The PDK used here is ASAP7 with modified .lib files: the timing, capacitance and power values were changed, while the .lef, .gds and wire RC files are unchanged. All results below are for the modified .lib, and differ from what the original PDK gives.

`src/rtl/memwb_pkg.sv`:
```
// Shared types and constants for the MEM/WB pipeline stage.
package memwb_pkg;

  localparam int DEF_DATA_W     = 32;
  localparam int DEF_REG_ADDR_W = 5;
  localparam int ZERO_REG       = 0;

  // Field order matches the flat payload vector packed by memwb_stage (MSB first).
  typedef struct packed {
    logic [DEF_DATA_W-1:0]     read_data;
    logic [DEF_DATA_W-1:0]     alu_data;
    logic [DEF_REG_ADDR_W-1:0] wr_reg;
    logic                      reg_wr;
    logic                      mem_to_reg;
    logic [DEF_DATA_W-1:0]     wb_data;
  } memwb_payload_t;

endpackage

```
`src/rtl/memwb_stage_skid_slot.sv`:
```
// Payload register with a valid bit; clear has priority over load.
module skid_slot #(
  parameter int W = 8
) (
  input  logic         clk,
  input  logic         rst_n,
  input  logic         load,
  input  logic         clear,
  input  logic [W-1:0] d,
  output logic         valid,
  output logic [W-1:0] q
);

  logic         valid_d, valid_q;
  logic [W-1:0] data_d, data_q;

  always_comb begin
    valid_d = valid_q;
    data_d  = data_q;
    if (clear) begin
      valid_d = 1'b0;
    end else if (load) begin
      valid_d = 1'b1;
      data_d  = d;
    end else begin
      valid_d = valid_q;
    end
  end

  always_ff @(posedge clk or negedge rst_n) begin
    if (!rst_n) begin
      valid_q <= 1'b0;
      data_q  <= '0;
    end else begin
      valid_q <= valid_d;
      data_q  <= data_d;
    end
  end

  assign valid = valid_q;
  assign q     = data_q;

endmodule

```
`src/rtl/memwb_stage.sv`:
```
// MEM/WB stage: main + skid slot with valid/ready, flush and registered writeback select.
// Optional performance counters are enabled with `define MEMWB_STAGE_PERF_EN.
module memwb_stage
  import memwb_pkg::*;
#(
  parameter int DATA_W     = 32,
  parameter int REG_ADDR_W = 5
`ifdef MEMWB_STAGE_PERF_EN
  , parameter int CNT_W    = 16
`endif
) (
  input  logic                  clk,
  input  logic                  rst_n,
  input  logic                  flush,
  input  logic                  in_valid,
  output logic                  in_ready,
  input  logic [DATA_W-1:0]     in_read_data,
  input  logic [DATA_W-1:0]     in_alu_data,
  input  logic [REG_ADDR_W-1:0] in_wr_reg,
  input  logic                  in_reg_wr,
  input  logic                  in_mem_to_reg,
  output logic                  out_valid,
  input  logic                  out_ready,
  output logic [DATA_W-1:0]     out_read_data,
  output logic [DATA_W-1:0]     out_alu_data,
  output logic [REG_ADDR_W-1:0] out_wr_reg,
  output logic                  out_reg_wr,
  output logic                  out_mem_to_reg,
  output logic [DATA_W-1:0]     out_wb_data
`ifdef MEMWB_STAGE_PERF_EN
  , output logic [CNT_W-1:0]    stall_cnt
  , output logic [CNT_W-1:0]    bubble_cnt
`endif
);

  localparam int PW = 3 * DATA_W + REG_ADDR_W + 2;

  logic          main_valid, skid_valid;
  logic [PW-1:0] main_q, skid_q, in_pl, main_d;
  logic          main_load, main_clr, skid_load, skid_clr;
  logic          accept, consume, main_free;
  logic          held_reg_wr;

  // Writeback select is resolved on entry so the output is a plain register.
  assign in_pl = {in_read_data, in_alu_data, in_wr_reg, in_reg_wr, in_mem_to_reg,
                  (in_mem_to_reg ? in_read_data : in_alu_data)};

  assign in_ready  = ~skid_valid;
  assign accept    = in_valid & ~skid_valid;
  assign consume   = main_valid & out_ready;
  assign main_free = ~main_valid | consume;
  assign main_d    = skid_valid ? skid_q : in_pl;

  always_comb begin
    main_load = 1'b0;
    main_clr  = 1'b0;
    skid_load = 1'b0;
    skid_clr  = 1'b0;
    if (flush) begin
      main_clr = 1'b1;
      skid_clr = 1'b1;
    end else if (main_free) begin
      if (skid_valid) begin
        main_load = 1'b1;
        if (accept) begin
          skid_load = 1'b1;
        end else begin
          skid_clr = 1'b1;
        end
      end else if (accept) begin
        main_load = 1'b1;
      end else begin
        main_clr = 1'b1;
      end
    end else if (accept) begin
      skid_load = 1'b1;
    end else begin
      skid_load = 1'b0;
    end
  end

  skid_slot #(.W(PW)) u_main (
    .clk   (clk),
    .rst_n (rst_n),
    .load  (main_load),
    .clear (main_clr),
    .d     (main_d),
    .valid (main_valid),
    .q     (main_q)
  );

  skid_slot #(.W(PW)) u_skid (
    .clk   (clk),
    .rst_n (rst_n),
    .load  (skid_load),
    .clear (skid_clr),
    .d     (in_pl),
    .valid (skid_valid),
    .q     (skid_q)
  );

  assign {out_read_data, out_alu_data, out_wr_reg, held_reg_wr, out_mem_to_reg,
          out_wb_data} = main_q;
  assign out_valid  = main_valid;
  assign out_reg_wr = main_valid & held_reg_wr &
                      (out_wr_reg != REG_ADDR_W'(ZERO_REG));

`ifdef MEMWB_STAGE_PERF_EN
  logic [CNT_W-1:0] stall_cnt_d, stall_cnt_q, bubble_cnt_d, bubble_cnt_q;
  logic             bubble_evt;

  // A flush counts once as a bubble only when it actually drops an entry.
  assign bubble_evt = flush ? (main_valid | skid_valid | accept) : ~main_valid;

  always_comb begin
    stall_cnt_d  = stall_cnt_q;
    bubble_cnt_d = bubble_cnt_q;
    if (main_valid && !out_ready && (stall_cnt_q != {CNT_W{1'b1}})) begin
      stall_cnt_d = stall_cnt_q + CNT_W'(1);
    end else begin
      stall_cnt_d = stall_cnt_q;
    end
    if (bubble_evt && (bubble_cnt_q != {CNT_W{1'b1}})) begin
      bubble_cnt_d = bubble_cnt_q + CNT_W'(1);
    end else begin
      bubble_cnt_d = bubble_cnt_q;
    end
  end

  always_ff @(posedge clk or negedge rst_n) begin
    if (!rst_n) begin
      stall_cnt_q  <= '0;
      bubble_cnt_q <= '0;
    end else begin
      stall_cnt_q  <= stall_cnt_d;
      bubble_cnt_q <= bubble_cnt_d;
    end
  end

  assign stall_cnt  = stall_cnt_q;
  assign bubble_cnt = bubble_cnt_q;
`endif

endmodule
```
`config.mk`:
```
export PLATFORM = asap7
export DESIGN_NAME = memwb_stage
export DESIGN_NICKNAME = d
export VERILOG_FILES = /design/src/rtl/memwb_pkg.sv /design/src/rtl/memwb_stage_skid_slot.sv /design/src/rtl/memwb_stage.sv
export SDC_FILE = /design/constraint.sdc
export NUM_CORES = 1
export LEC_CHECK = 0
export ABC_CLOCK_PERIOD_IN_PS = 516
export BUFFER_PORTS_ARGS = -buffer_cell BUFx2_ASAP7_75t_R
export CAP_MARGIN = 5
export CORE_MARGIN = 0.75
export CORE_UTILIZATION = 52
export CORNER = WC
export CTS_CLUSTER_DIAMETER = 8
export DETAILED_ROUTE_END_ITERATION = 16
export GPL_TIMING_DRIVEN = 0
export PLACE_DENSITY = 0.75
export SLEW_MARGIN = 25
export SYNTH_ARGS = -nofsm -noshare
export SYNTH_HDL_FRONTEND = slang
export SYNTH_SLANG_ARGS = --single-unit
export WC_NLDM_LIB_FILES = /design/modified/asap7sc7p5t_AO_RVT_SS_nldm_211120.lib /design/modified/asap7sc7p5t_INVBUF_RVT_SS_nldm_220122.lib /design/modified/asap7sc7p5t_OA_RVT_SS_nldm_211120.lib /design/modified/asap7sc7p5t_SIMPLE_RVT_SS_nldm_211120.lib /design/modified/asap7sc7p5t_SEQ_RVT_SS_nldm_220123.lib
```
`constraint.sdc`:
```
# times in ps, capacitances in fF
create_clock -name clk -period 516 [get_ports clk]
set_input_delay 77.4 -clock clk [delete_from_list [all_inputs] [get_ports clk]]
set_output_delay 77.4 -clock clk [all_outputs]
set_load 2 [all_outputs]
```
`asap7_excerpts/config.mk`:
```
# Excerpt of asap7/config.mk
# A value set with ?= is a default, which the design's own settings replace.
export DONT_USE_CELLS          = *x1p*_ASAP7* *xp*_ASAP7*
export DONT_USE_CELLS          += SDF* ICG*
export MIN_ROUTING_LAYER       ?= M2
export MIN_CLK_ROUTING_LAYER   ?= M4
export MAX_ROUTING_LAYER       ?= M7
```
`asap7_excerpts/tech.lef`:
```
# Excerpt of asap7/lef/asap7_tech_1x_201209.lef
LAYER M1
  TYPE ROUTING ;
  DIRECTION VERTICAL ;
  PITCH 0.036 ;
  WIDTH 0.018 ;
END M1
LAYER M2
  TYPE ROUTING ;
  DIRECTION HORIZONTAL ;
  WIDTH 0.018 ;
  PITCH 0.045 0.036 ;
END M2
LAYER M3
  TYPE ROUTING ;
  DIRECTION VERTICAL ;
  PITCH 0.036 ;
  WIDTH 0.018 ;
END M3
LAYER M4
  TYPE ROUTING ;
  DIRECTION HORIZONTAL ;
  PITCH 0.048 ;
  WIDTH 0.024 ;
END M4
LAYER M5
  TYPE ROUTING ;
  DIRECTION VERTICAL ;
  PITCH 0.048 ;
  WIDTH 0.024 ;
END M5
LAYER M6
  TYPE ROUTING ;
  DIRECTION HORIZONTAL ;
  PITCH 0.064 ;
  WIDTH 0.032 ;
END M6
LAYER M7
  TYPE ROUTING ;
  DIRECTION VERTICAL ;
  PITCH 0.064 ;
  WIDTH 0.032 ;
  TYPE ROUTING ;
  DIRECTION VERTICAL ;
END M7
# Excerpt of asap7/lef/asap7sc7p5t_28_R_1x_220121a.lef
SITE asap7sc7p5t
  CLASS CORE ;
  SIZE 0.054 BY 0.270 ;
END asap7sc7p5t
```
`asap7_excerpts/setRC.tcl`:
```
# Excerpt of asap7/setRC.tcl
# kohm/um and fF/um, for estimates until the routed wires are extracted.
set_layer_rc -layer M2 -resistance 4.62311E-02 -capacitance 1.84542E-01
set_layer_rc -layer M3 -resistance 3.63251E-02 -capacitance 1.53955E-01
set_layer_rc -layer M4 -resistance 2.03083E-02 -capacitance 1.89434E-01
set_layer_rc -layer M5 -resistance 1.93005E-02 -capacitance 1.71593E-01
set_layer_rc -layer M6 -resistance 1.18619E-02 -capacitance 1.76146E-01
set_layer_rc -layer M7 -resistance 1.25311E-02 -capacitance 1.47030E-01
set_wire_rc -signal -resistance 3.23151E-02 -capacitance 1.73323E-01
set_wire_rc -clock -resistance 5.13971E-02 -capacitance 1.44549E-01
```
`asap7_excerpts/modified/cells.lib`:
```
/* modified .lib (not the original values) */
/* An excerpt, not the whole library; the values are the modified ones that the flow read. It holds,
   for a selection of cell families, the type with the most instances after synthesis of the first
   run. Some cells of the worst setup path after synthesis of the first run are included. Some of
   that path's arcs have their delay table, with only the index points near the path's slews and
   loads. Where several tables fit an arc's edges, the slowest sets its delay; tables that set no
   delay on this path are left out. Further tables are examples, with their first few index points
   only. All files have the units and conditions of the first. Everything else is left out. */
/* /design/modified/asap7sc7p5t_AO_RVT_SS_nldm_211120.lib (modified) */
library (asap7sc7p5t_AO_RVT_SS_nldm_211120) {
  delay_model : table_lookup;
  capacitive_load_unit (1,ff);
  leakage_power_unit : "1pW";
  time_unit : "1ps";
  voltage_unit : "1V";
  nom_voltage : 0.63;
  lu_table_template (delay_template_7x7_x1) {
    variable_1 : input_net_transition;
    variable_2 : total_output_net_capacitance;
  }
  cell (AO21x1_ASAP7_75t_R) {
    area : 0.08748;
    leakage_power () {
      value : 3079.45;
    }
    pin (Y) {
      direction : output;
      function : "(A1 * A2) + (B)";
    }
    pin (A1) {
      direction : input;
      capacitance : 0.699728;
    }
    pin (A2) {
      direction : input;
      capacitance : 0.718423;
    }
    pin (B) {
      direction : input;
      capacitance : 0.719632;
    }
  }
  cell (AOI21x1_ASAP7_75t_R) {
    area : 0.11664;
    pin (Y) {
      direction : output;
      function : "(!A1 * !B) + (!A2 * !B)";
      timing () {
        related_pin : "B";
        timing_sense : negative_unate;
        timing_type : combinational;
        when : "(A1 * !A2)";
        cell_rise (delay_template_7x7_x1) {
          index_1 ("20, 40");
          index_2 ("0.36, 0.72, 1.44, 2.88");
          values ( \
            "19.9677, 22.7907, 28.3024, 39.2025", \
            "25.0502, 28.776, 35.5178, 46.5497" \
          );
        }
      }
    }
    pin (A1) {
      direction : input;
      capacitance : 1.40005;
    }
    pin (A2) {
      direction : input;
      capacitance : 1.20408;
    }
    pin (B) {
      direction : input;
      capacitance : 1.45024;
    }
  }
}
/* /design/modified/asap7sc7p5t_INVBUF_RVT_SS_nldm_220122.lib (modified) */
library (asap7sc7p5t_INVBUF_RVT_SS_nldm_211120) {
  lu_table_template (delay_template_7x7_x1) {
    variable_1 : input_net_transition;
    variable_2 : total_output_net_capacitance;
  }
  power_lut_template (power_template_7x7_x1) {
    variable_1 : input_transition_time;
    variable_2 : total_output_net_capacitance;
  }
  cell (BUFx2_ASAP7_75t_R) {
    area : 0.0729;
    leakage_power () {
      value : 1772.75;
    }
    pin (Y) {
      direction : output;
      function : "A";
      timing () {
        related_pin : "A";
        timing_sense : positive_unate;
        timing_type : combinational;
        cell_fall (delay_template_7x7_x1) {
          index_1 ("20, 40");
          index_2 ("2.88, 5.76, 11.52");
          values ( \
            "39.1113, 47.3275, 62.4096", \
            "46.4313, 54.6149, 69.5405" \
          );
        }
      }
      internal_power () {
        related_pin : "A";
        rise_power (power_template_7x7_x1) {
          index_1 ("5, 10");
          index_2 ("1.44, 2.88");
          values ( \
            "0.143781, 0.15033", \
            "0.141793, 0.148122" \
          );
        }
      }
    }
    pin (A) {
      direction : input;
      capacitance : 0.52676;
    }
  }
  cell (INVx1_ASAP7_75t_R) {
    area : 0.04374;
    leakage_power () {
      value : 714.23;
    }
    pin (Y) {
      direction : output;
      function : "!A";
      timing () {
        related_pin : "A";
        timing_sense : negative_unate;
        timing_type : combinational;
        cell_rise (delay_template_7x7_x1) {
          index_1 ("5, 10");
          index_2 ("0.72, 1.44");
          values ( \
            "7.45202, 10.9675", \
            "8.77913, 12.3188" \
          );
        }
      }
    }
    pin (A) {
      direction : input;
      capacitance : 0.648218;
    }
  }
}
/* /design/modified/asap7sc7p5t_OA_RVT_SS_nldm_211120.lib (modified) */
library (asap7sc7p5t_OA_RVT_SS_nldm_211120) {
  lu_table_template (delay_template_7x7_x1) {
    variable_1 : input_net_transition;
    variable_2 : total_output_net_capacitance;
  }
  power_lut_template (power_template_7x7_x1) {
    variable_1 : input_transition_time;
    variable_2 : total_output_net_capacitance;
  }
  cell (OA211x2_ASAP7_75t_R) {
    area : 0.11664;
    leakage_power () {
      value : 3479.32;
    }
    pin (Y) {
      direction : output;
      function : "(A1 * B * C) + (A2 * B * C)";
      timing () {
        related_pin : "A2";
        timing_sense : positive_unate;
        timing_type : combinational;
        cell_fall (delay_template_7x7_x1) {
          index_1 ("40, 80, 160");
          index_2 ("1.44, 2.88, 5.76");
          values ( \
            "54.1722, 59.8459, 68.8703", \
            "65.6068, 71.2663, 80.3151", \
            "82.4538, 88.5569, 97.9523" \
          );
        }
      }
      internal_power () {
        related_pin : "C";
        when : "(!A1 * A2 * B)";
        rise_power (power_template_7x7_x1) {
          index_1 ("5, 10, 20");
          index_2 ("1.44, 2.88, 5.76");
          values ( \
            "0.116805, 0.119866, 0.124218", \
            "0.116256, 0.119326, 0.123719", \
            "0.115289, 0.118603, 0.122934" \
          );
        }
      }
    }
    pin (A1) {
      direction : input;
      capacitance : 0.633525;
    }
    pin (A2) {
      direction : input;
      capacitance : 0.673964;
    }
    pin (B) {
      direction : input;
      capacitance : 0.510919;
    }
    pin (C) {
      direction : input;
      capacitance : 0.525218;
    }
  }
}
/* /design/modified/asap7sc7p5t_SIMPLE_RVT_SS_nldm_211120.lib (modified) */
library (asap7sc7p5t_SIMPLE_RVT_SS_nldm_211120) {
  lu_table_template (delay_template_7x7_x1) {
    variable_1 : input_net_transition;
    variable_2 : total_output_net_capacitance;
  }
  cell (AND5x1_ASAP7_75t_R) {
    area : 0.11664;
    leakage_power () {
      value : 1235.8;
    }
    pin (Y) {
      direction : output;
      function : "(A * B * C * D * E)";
      timing () {
        related_pin : "A";
        timing_sense : positive_unate;
        timing_type : combinational;
        cell_rise (delay_template_7x7_x1) {
          index_1 ("5, 10");
          index_2 ("5.76, 11.52, 23.04");
          values ( \
            "64.8859, 93.977, 150.91", \
            "65.6596, 94.7639, 151.665" \
          );
        }
      }
    }
    pin (A) {
      direction : input;
      capacitance : 0.543557;
    }
    pin (B) {
      direction : input;
      capacitance : 0.489387;
    }
    pin (C) {
      direction : input;
      capacitance : 0.487891;
    }
    pin (D) {
      direction : input;
      capacitance : 0.487566;
    }
    pin (E) {
      direction : input;
      capacitance : 0.530528;
    }
  }
  cell (NAND2x1_ASAP7_75t_R) {
    area : 0.08748;
    leakage_power () {
      value : 1274.88;
    }
    pin (Y) {
      direction : output;
      function : "(!A) + (!B)";
      timing () {
        related_pin : "A";
        timing_sense : negative_unate;
        timing_type : combinational;
        cell_rise (delay_template_7x7_x1) {
          index_1 ("5, 10");
          index_2 ("0.72, 1.44, 2.88");
          values ( \
            "12.8318, 16.9005, 24.8667", \
            "14.2412, 18.345, 26.3441" \
          );
        }
      }
    }
    pin (A) {
      direction : input;
      capacitance : 1.00814;
    }
    pin (B) {
      direction : input;
      capacitance : 1.00764;
    }
  }
  cell (NOR2x1_ASAP7_75t_R) {
    area : 0.08748;
    leakage_power () {
      value : 1311.95;
    }
    pin (Y) {
      direction : output;
      function : "(!A * !B)";
      timing () {
        related_pin : "A";
        timing_sense : negative_unate;
        timing_type : combinational;
        cell_rise (delay_template_7x7_x1) {
          index_1 ("5, 10");
          index_2 ("0.72, 1.44, 2.88");
          values ( \
            "8.50627, 11.3428, 16.954", \
            "9.50185, 12.3595, 17.9937" \
          );
        }
      }
    }
    pin (A) {
      direction : input;
      capacitance : 1.34449;
    }
    pin (B) {
      direction : input;
      capacitance : 1.36659;
    }
  }
  cell (OR2x2_ASAP7_75t_R) {
    area : 0.08748;
    leakage_power () {
      value : 2606.06;
    }
    pin (Y) {
      direction : output;
      function : "(A) + (B)";
      timing () {
        related_pin : "A";
        timing_sense : positive_unate;
        timing_type : combinational;
        cell_rise (delay_template_7x7_x1) {
          index_1 ("5, 10, 20");
          index_2 ("1.44, 2.88, 5.76");
          values ( \
            "29.6853, 35.7235, 46.6523", \
            "31.8282, 37.8607, 48.8238", \
            "35.8885, 41.9055, 52.8423" \
          );
        }
      }
    }
    pin (A) {
      direction : input;
      capacitance : 0.657517;
    }
    pin (B) {
      direction : input;
      capacitance : 0.676681;
    }
  }
  cell (TIEHIx1_ASAP7_75t_R) {
    area : 0.04374;
    leakage_power () {
      value : 1.2978;
    }
    pin (H) {
      direction : output;
      function : "1";
    }
  }
}
/* /design/modified/asap7sc7p5t_SEQ_RVT_SS_nldm_220123.lib (modified) */
library (asap7sc7p5t_SEQ_RVT_SS_nldm_220123) {
  lu_table_template (delay_template_7x7) {
    variable_1 : input_net_transition;
    variable_2 : total_output_net_capacitance;
  }
  power_lut_template (passive_power_template_7x1) {
    variable_1 : input_transition_time;
  }
  cell (DFFASRHQNx1_ASAP7_75t_R) {
    area : 0.37908;
    leakage_power () {
      value : 7167.86;
    }
    pin (QN) {
      direction : output;
      function : "IQN";
      timing () {
        related_pin : "CLK";
        timing_sense : non_unate;
        timing_type : rising_edge;
        cell_fall (delay_template_7x7) {
          index_1 ("5, 10, 20");
          index_2 ("1.44, 2.88");
          values ( \
            "98.6682, 114.283", \
            "100.707, 116.325", \
            "104.753, 120.376" \
          );
        }
      }
    }
    pin (CLK) {
      direction : input;
      capacitance : 0.642293;
      internal_power () {
        when : "(!D * !RESETN * !SETN * !QN)";
        rise_power (passive_power_template_7x1) {
          index_1 ("5, 10");
          values ( \
            "0.216513, 0.21491" \
          );
        }
      }
    }
    pin (D) {
      direction : input;
      capacitance : 0.78116;
    }
    pin (RESETN) {
      direction : input;
      capacitance : 1.04196;
    }
    pin (SETN) {
      direction : input;
      capacitance : 1.51909;
    }
    ff (IQN,IQNN) {
      clear : "!SETN";
      clocked_on : "CLK";
      next_state : "!D";
      preset : "!RESETN";
    }
  }
}
```
(results with the modified .lib)
After elaboration in Yosys (flattened, before gate mapping)
Index checks and enable logic that the tools add are counted.

word-level totals
  bits in registers = 208
  input bits = 76
  output and inout bits = 105
  word-level logic and storage cells = 38

operators by class
  muxes and demuxes = 20
  bitwise logic cells = 9
  reductions and logical operators = 5

operators by type and width
  operator             number
  103-bit 2-to-1 mux   1
  32-bit 2-to-1 mux    1
  1-bit 2-to-1 mux     18
  5-bit nonzero test   1
  1-bit bitwise AND    4
  1-bit inverter       4
  2-bit AND reduction  2
  2-bit nonzero test   2
  1-bit OR             1

Longest topological paths before layout
Gate-level depths: netlist of the first run.

  depth in word-level cells = 8
  depth in mapped cells = 7

Cells and area by module
From an unflattened synthesis of the first run, not the netlist that was laid out.

second synthesis, totals
  cell total of the unflattened synthesis = 1215
  area, all modules = 164.535 µm²

modules (own cells, without submodules)
  module       times used  cells an instance  area an instance (µm²)  sequential area each (µm²)
  skid_slot    2           452                68.001                  39.424
  memwb_stage  1           311                28.533                  0.000

Least setup slack after synthesis of the first run
No wires, ideal clock.

  path type = register to register
  start point = reg u_skid.valid_q (netlist: u_skid.valid)
  end point = reg u_main.data_q[77] (netlist: u_main.q[77])
  setup time = 43.9 ps
  data arrival time = 388.9 ps
  required time = 472.1 ps
  setup slack = 83.1 ps
  cell stages (with the launch flop) = 7
  buffers on the path = 4
  clock period less this slack = 432.9 ps
  path through = DFFASRHQNx1 > BUFx3 > BUFx3 > BUFx3 > BUFx2 > OA211x2 > AOI21x1

on the way
  word-level cells in the longest chain between the ends = 8
  elaborated cells between the ends (all ways) = 13
  those cells by class = mux (9); bitwise (3); reduce/logical (1)

ends and longest elaborated chain
  item                           line                         RTL
  start: declaration             memwb_stage_skid_slot.sv:14  logic valid_d, valid_q;
  start signal: assignment       memwb_stage_skid_slot.sv:35  valid_q <= valid_d;
  1-bit inverter                 memwb_stage.sv:49            assign accept = in_valid & ~skid_valid;
  1-bit bitwise AND              memwb_stage.sv:49
  1-bit 2-to-1 mux               memwb_stage.sv:70            end else if (accept) begin
  1-bit 2-to-1 mux               memwb_stage.sv:63            if (skid_valid) begin
  1-bit 2-to-1 mux               memwb_stage.sv:62            end else if (main_free) begin
  1-bit 2-to-1 mux               memwb_stage.sv:59            if (flush) begin
  1-bit inverter (no line)       n/a
  2-bit AND reduction (no line)  n/a
  end signal: assignment         memwb_stage_skid_slot.sv:36  data_q <= data_d;
  end: declaration               memwb_stage_skid_slot.sv:15  logic [W-1:0] data_d, data_q;

Several ways; a longest one is shown, not always the timed one.
A chain may end at the register's enable or synchronous reset.

Final worst setup path of the first run
  start point = reg u_main.valid_q (netlist: u_main.valid)
  end point = out out_reg_wr

on the way
  word-level cells in the longest chain between the ends = 2

ends and longest elaborated chain
  item                            line                         RTL
  start: declaration              memwb_stage_skid_slot.sv:14
  start signal: assignment        memwb_stage_skid_slot.sv:35
  1-bit bitwise AND (2 in a row)  memwb_stage.sv:105           assign out_reg_wr = main_valid & held_reg_wr &
  end: declaration                memwb_stage.sv:27            output logic out_reg_wr,

No other way between the ends.

Use of the excerpt's cells after synthesis of the first run
instances and area
  cell              number  area (µm²)
  DFFASRHQNx1       208     78.849
  BUFx2             149     10.862
  INVx1             140     6.124
  OA211x2           136     15.863
  AO21x1            103     9.010
  AOI21x1           102     11.897
  NAND2x1           72      6.299
  NOR2x1            71      6.211
  OR2x2             32      2.799
  AND5x1            1       0.117
  TIEHIx1           1       0.044
  other types (10)  71      10.235
  all cells         1086    158.310

Worst setup path after synthesis of the first run, arc by arc
No wires, ideal clock.

launch
  path type = register to register
  clock arrival at the launching flip-flop = 0.0 ps

arc by arc
  cell         timing arc  edges         input transition (ps)  fanout  load (fF)  cell delay (ps)  output arrival (ps)
  DFFASRHQNx1  CLK -> QN   rise -> fall  0.0                    2       2.61       109.3            109.3
  BUFx3        A -> Y      fall -> fall  63.0                   9       5.63       54.3             163.7
  BUFx3        A -> Y      fall -> fall  28.6                   10      5.74       43.8             207.4
  BUFx3        A -> Y      fall -> fall  27.6                   10      7.93       47.4             254.8
  BUFx2        A -> Y      fall -> fall  34.8                   10      6.73       55.2             310.0
  OA211x2      A2 -> Y     fall -> fall  42.0                   1       1.45       54.8             364.8
  AOI21x1      B -> Y      fall -> rise  22.8                   1       0.78       24.1             388.9

at the end point
  data arrival time = 388.9 ps
  required time = 472.1 ps
  setup slack = 83.1 ps

(results with the modified .lib)
==> flow_summary.ini, run 1 <==
[layout]
drive_above_1_share_pct = 43.53
layout_commonest_cell = BUFx2
final_cells = 1812
postLayoutCoreUtil_pct = 67.79
final_area_um2 = 204.3
diodes = 0
final_net_count = 1746
layout_common_cells = 486 x BUFx2, 208 x DFFASRHQNx1, 208 x TIEHIx1
synthToLayoutAreaGrowth_pct = 29.06

[route]
wl_m3_mm = 2.015
m2_length_mm = 1.258
drt_iter0_drc = 294
ant_nets = 0
routed_wl_mm = 3.861
wl_per_cell_um = 2.131
dr.pass1.iters = 4
dr_total_vias = 12410
wl_m4_um = 467
drc = 0
maxUsedRoutingLayer = M5
routed_via_density = 6.846

[clock_tree]
h-tree-depth = 1
numCtsBuffers = 30
tritoncts = built
clockBufferDepth = 3
clk_pin_slew_ps = 26
cts_sinks = 208
root_buffer = BUFx4
worstSkewPairLatency_ps = 162

[setup_path]
path_cells = OR3x1, INVx1, BUFx2
crit_path_end_kind = primary output
cp_max_fo = 4
critPathLaunchType = flop
arrival_ps = 418
crit_type = flop to primary output
r2r.worst_path.cells = 6
rr_endpoint = u_main.q[94]$_DFFE_PN0P_
timing.rr.start = u_skid.valid$_DFFE_PN0P_
crit_slowest_cell = DFFASRHQNx1
slowest_delay_ps = 140
rrSetupSlack_ps = 34
critical_path_required_ps = 439

[grt]
grt-ovfl-total = 0
grt_pass1_vias = 11640
grt_start_max_net_pins = 40
grt_use_total_pct = 12.98
grt_pass1_wl_mm = 6.068

[sta]
fmax_mhz = 2019
rsz0062_at_grt = false
finalClockSkew_ps = 16.07
finalCritPeriodShare_pct = 96.01
timing_hold_violations_final = 0
slew_headroom_pct = 63.79
drv_slew = 0
worstMarginPinSlew_ps = 115.9
setup-violations-final = 0
finalCriticalPeriod_ps = 495.4

[placement]
gp_congestion = 0.5511
port-buffer-count = 179
dp.cells = 1605
detailed_place_hpwl_mm = 2.750
place_area_um2 = 186.4

[yosys]
yosysSeqAreaShare_pct = 49.81
synth_cell_type_count = 21
yosys_warnings = 1
syn_area_um2 = 158.3
syn_avg_cell_area_um2 = 0.1458
ys_ff_latch = 208
syn-instance-count = 1086

[flow_run]
max-cap-violations = 0

[die]
initial_utilization_pct = 52.53
die_w_um = 18.95
ios = 181
die_y_um = 18.95
coreArea_um2 = 301.4
floorplan.die_area_um2 = 359.0
num_rows = 64

[hold_path]
hold_path_end = u_main.q[34]$_DFFE_PN0P_
min-delay-start = in_wr_reg[0]
hp-class = input port to flop
holdPathStages = 5

[power_and_ir_drop]
power_per_cell_area_nw_per_um2 = 5882
max-vdd-ir-drop_uv = 2202
power.leakage_nw = 2712

[outcome]
status = complete, no violations
[critical path: cells and delay by family, from the launching register on]
kind,cells,cell delay [ps]
simple gates,1,71
buf+inv,2,46
flops,1,140
[cell families after synthesis]
| family | after synthesis | synth area share (%) |
|---|---|---|
| and+or+nand+nor | 181 | 10.05 |
| buffers and inverters | 320 | 13.09 |
| other | 1 | 0.02763 |
| DFF | 208 | 49.81 |
| AOI/OAI and AO/OA | 376 | 27.03 |
[per-stage QoR]
stage | power (mW) | setup TNS, ps | setup WS (ps) | hold slack [ps]
floorplan | 0.7620 | 0 | 83.13 | 46.33
global placement | 0.8488 | -106540 | -530.4 | 101.3
detailed placement | 0.8547 | 0 | 24.37 | 93.95
CTS | 1.198 | 0 | 9.676 | 1.757
global route | 1.239 | 0 | 5.654 | 0.2508
finish | 1.202 | 0 | 20.61 | 5.925
[report_power, final]
part	switching, mW	internal (mW)	leakage, nW
Clock	0.169	0.164	99.4
Combinational	0.171	0.169	1670
Sequential	0.0726	0.453	945
[state kept, by name (all words and copies together) (netlist names)]
signal	flops
u_main.q	103
u_main.valid	1
u_skid.q	103
u_skid.valid	1
[routing by layer]
metal	up-vias	track usage (%)
M7	-	0
M6	0	0
M5	0	2.700
M4	156	3.138
M3	999	27.97
M2	6784	29.48
M1	4466	-
[cell usage after synthesis, drive strengths merged]
cell type  number  area share (%)
OA211         136              10
INV           140             3.9
TIEHI           1           0.028
OR5             1           0.074
BUF           180             9.2
AO221           1           0.092
AND4            1           0.064
AOI21         102             7.5
DFFASRHQN     208              50
AOI211         33             3.6
NAND2          72             4.0
NOR2           71             3.9
OA21            1           0.064
AND5            1           0.074
OR2            32             1.8
OR3             2            0.11
AO21          103             5.7
AND2            1           0.055
[timing repair]
item                                    CTS  global route
hold buffers                            150             3
endpoints found under the hold margin   206             3
endpoints found under the setup margin    0            13
setup buffers                             0             8
[area by class of cell]
cell class	count	area (um2)
tie	208	9.098
multi-input combinational	557	58.70
buffer	180	14.59
tap	128	3.732
timing repair buffer	345	27.25
fill	1605	97.09
inverter	140	6.124
clock inverter	15	0.7582
clock buffer	31	5.205
sequential	208	78.85
[worst max path at each step]
stage	from	endpoint	slack, ps	cells after the start
after global routing	u_main.valid$_DFFE_PN0P_	out_reg_wr	6	3
final	u_main.valid$_DFFE_PN0P_	out_reg_wr	21	3
after floorplan	u_skid.valid$_DFFE_PN0P_	u_main.q[77]$_DFFE_PN0P_	83	6
after detailed placement	u_skid.valid$_DFFE_PN0P_	u_main.q[100]$_DFFE_PN0P_	24	5
after CTS	u_main.q[38]$_DFFE_PN0P_	out_reg_wr	10	4
after global placement	rst_n	u_main.q[65]$_DFFE_PN0P_	-530	1
No activity file was read; power rests on OpenSTA's default activity.
==> inputs of run 2 (changes only) <==
Settings changed: SYNTH_HIERARCHICAL set to 1, SYNTH_MINIMUM_KEEP_SIZE set to 0.
(results with the modified .lib)
==> run 2 against run 1 <==
Compared with the run above:
- final cell count grew 6.2%
- maximum frequency grew 0.35%
- combinational power shrank 11%
- worst hold slack gained 4.5 ps
- largest power group unchanged
==> flow_summary.ini, run 2 <==
[yosys]
ys_ff_latch = 208
syn_avg_cell_area_um2 = 0.1354
synth_common_cells = 210 x INVx1, 208 x DFFASRHQNx1, 207 x AND3x1, 169 x AO21x2, 142 x AO21x1
syn_area_um2 = 164.5
synth_cell_type_count = 22
synth-main-ff-cell = DFFASRHQNx1
yosys_warnings = 34
yosysSeqAreaShare_pct = 47.92
synth_top_area_cell = DFFASRHQNx1
yosysMostFrequentCell = INVx1
syn-instance-count = 1215
synth.area.top_cells = DFFASRHQNx1 48%, AND3x1 11%, AO21x2 10%
synth_top_area_share_pct = 47.92
async_reset_ff_share_pct = 100.0

[sta]
finalClockSkew_ps = 14.94
timing_hold_violations_final = 0
fmax_mhz = 2026
slew_headroom_pct = 63.36
worstMarginPinSlew_ps = 117.2
setup_ws_ps = 22.35
finalCriticalPeriod_ps = 493.6
finalCritPeriodShare_pct = 95.67
rsz0062_at_grt = false
drv_slew = 0
timing.hold.ws_ps = 10.46
setup-violations-final = 0

[hold_path]
hp-class = input port to flop

[setup_path]
crit_slowest_cell = DFFASRHQNx1
path_cells = INVx1, BUFx6f, BUFx3, NOR2x1, AO21x1, INVx2, BUFx6f, BUFx3, AND3x1, AO21x2
arrival_ps = 611
slowest_delay_ps = 96
critPathLaunchType = flop
cp_max_fo = 10
rr_endpoint = u_main/q[39]$_DFFE_PN0P_
r2r.worst_path.cells = 10
timing.rr.start = u_skid/valid$_DFFE_PN0P_
rrSetupSlack_ps = 22
crit_path_end_kind = flop
endpoint = u_main/q[39]$_DFFE_PN0P_
crit_type = flop to flop
crit_path_start = u_skid/valid$_DFFE_PN0P_
critical_path_required_ps = 633

[die]
initial_utilization_pct = 52.77
floorplan.die_area_um2 = 372.0
die_y_um = 19.29
die_w_um = 19.29
coreArea_um2 = 311.8
ios = 181
num_rows = 65

[route]
dr.pass1.iters = 4
ant_nets = 0
routed_via_density = 6.750
routed_wl_mm = 4.013
drc = 0
drt_iter0_drc = 297
wl_per_cell_um = 2.085
dr_total_vias = 12990

[layout]
final_area_um2 = 209.2
final_net_count = 1849
synthToLayoutAreaGrowth_pct = 27.17
final_cells = 1925
layout_commonest_cell = BUFx2
diodes = 0
drive_above_1_share_pct = 44.68
layout_common_cells = 350 x BUFx2, 224 x INVx1, 208 x DFFASRHQNx1, 208 x TIEHIx1, 207 x AND3x1

[clock_tree]
cts_sinks = 208
h-tree-depth = 1
numCtsBuffers = 30
tritoncts = built
clk_pin_slew_ps = 26
clockBufferDepth = 3
root_buffer = BUFx4
worstSkewPairLatency_ps = 159

[placement]
pre_cts_ws_ps = -12.21
port-buffer-count = 180
gp_congestion = 0.5669
dp.cells = 1736
place_area_um2 = 192.7
detailed_place_hpwl_mm = 2.844

[grt]
grt_pass1_wl_mm = 6.077
grt_use_total_pct = 12.80
grt-ovfl-total = 0
grt_start_max_net_pins = 40
grt_pass1_vias = 11930

[flow_run]
max-cap-violations = 0

[power_and_ir_drop]
power_per_cell_area_nw_per_um2 = 4910
power.leakage_nw = 3245
max-vdd-ir-drop_uv = 1552

[outcome]
status = complete, no violations
[run 2: final cells by class]
| class | instances | area, um2 |
|---|---|---|
| multi-input combinational | 694 | 63.88 |
| timing repair buffer | 321 | 25.43 |
| tap | 130 | 3.791 |
| fill | 1677 | 102.6 |
| clock buffer | 31 | 5.205 |
| buffer | 96 | 12.36 |
| sequential | 208 | 78.85 |
| inverter | 214 | 9.448 |
| clock inverter | 23 | 1.181 |
| tie | 208 | 9.098 |
[run 2: worst max-delay path, delay by kind of cell (launching register included)]
family	cells	cell delay (ps)
buffers and inverters	6	214
flip-flops	1	96
AO/OA/AOI/OAI	2	75
AND/OR/NAND/NOR	2	58
[run 2: per-stage QoR]
step	util (%)	power (mW)	TNS, ps
2_1_floorplan	-	0.5814	0
6_report	67.11	1.027	0
4_1_cts	66.14	1.024	0
5_1_grt	67.11	1.059	0
3_5_place_dp	61.82	0.6748	-22.86
3_3_place_gp	61.08	0.6699	-107606
[run 2: cells by family (layout without fill, tap and decap cells)]
group / after synthesis / after routing / synth area share, %
AO/OA/AOI/OAI: 346 / 346 / 20.21
flip-flops: 208 / 208 / 47.92
AND/OR/NAND/NOR: 348 / 348 / 18.61
buffers and inverters: 311 / 685 / 13.20
other: 2 / 208 / 0.05317
[run 2: power breakdown]
group          switching, mW  internal (mW)  leakage (nW)
clock network          0.176          0.166           104
logic                  0.162          0.139          2360
registers             0.0184          0.362           776
total                  0.357          0.667          3240
[run 2: timing repair]
action / in CTS / in global routing
setup buffers: 0 / 3
pin swaps: 0 / 0
hold buffers: 95 / 38
endpoints found under the setup margin: 99 / 29
hold endpoints to repair: 108 / 38
[run 2: worst min-delay path by stage]
| stage | startpoint | end | depth (start not counted) |
|---|---|---|---|
| after floorplan | rst_n | u_main/q[0]$_DFFE_PN0P_ | 0 |
| after global placement | u_skid/q[100]$_DFFE_PN0P_ | u_skid/q[100]$_DFFE_PN0P_ | 2 |
| after detailed placement | rst_n | u_main/q[45]$_DFFE_PN0P_ | 1 |
| after CTS | in_read_data[14] | u_skid/q[85]$_DFFE_PN0P_ | 4 |
| after global routing | in_alu_data[31] | u_skid/q[70]$_DFFE_PN0P_ | 4 |
| final | in_alu_data[31] | u_skid/q[70]$_DFFE_PN0P_ | 4 |
[run 2: per-layer routing]
layer / GRT usage [%] / routed length, um / up-vias
M1: - / - / 4820
M2: 31.54 / 1463 / 7035
M3: 25.62 / 1931 / 990
M4: 2.756 / 480 / 149
M5: 3.085 / 138 / 0
M6: 0 / 0 / 0
M7: 0 / 0 / -
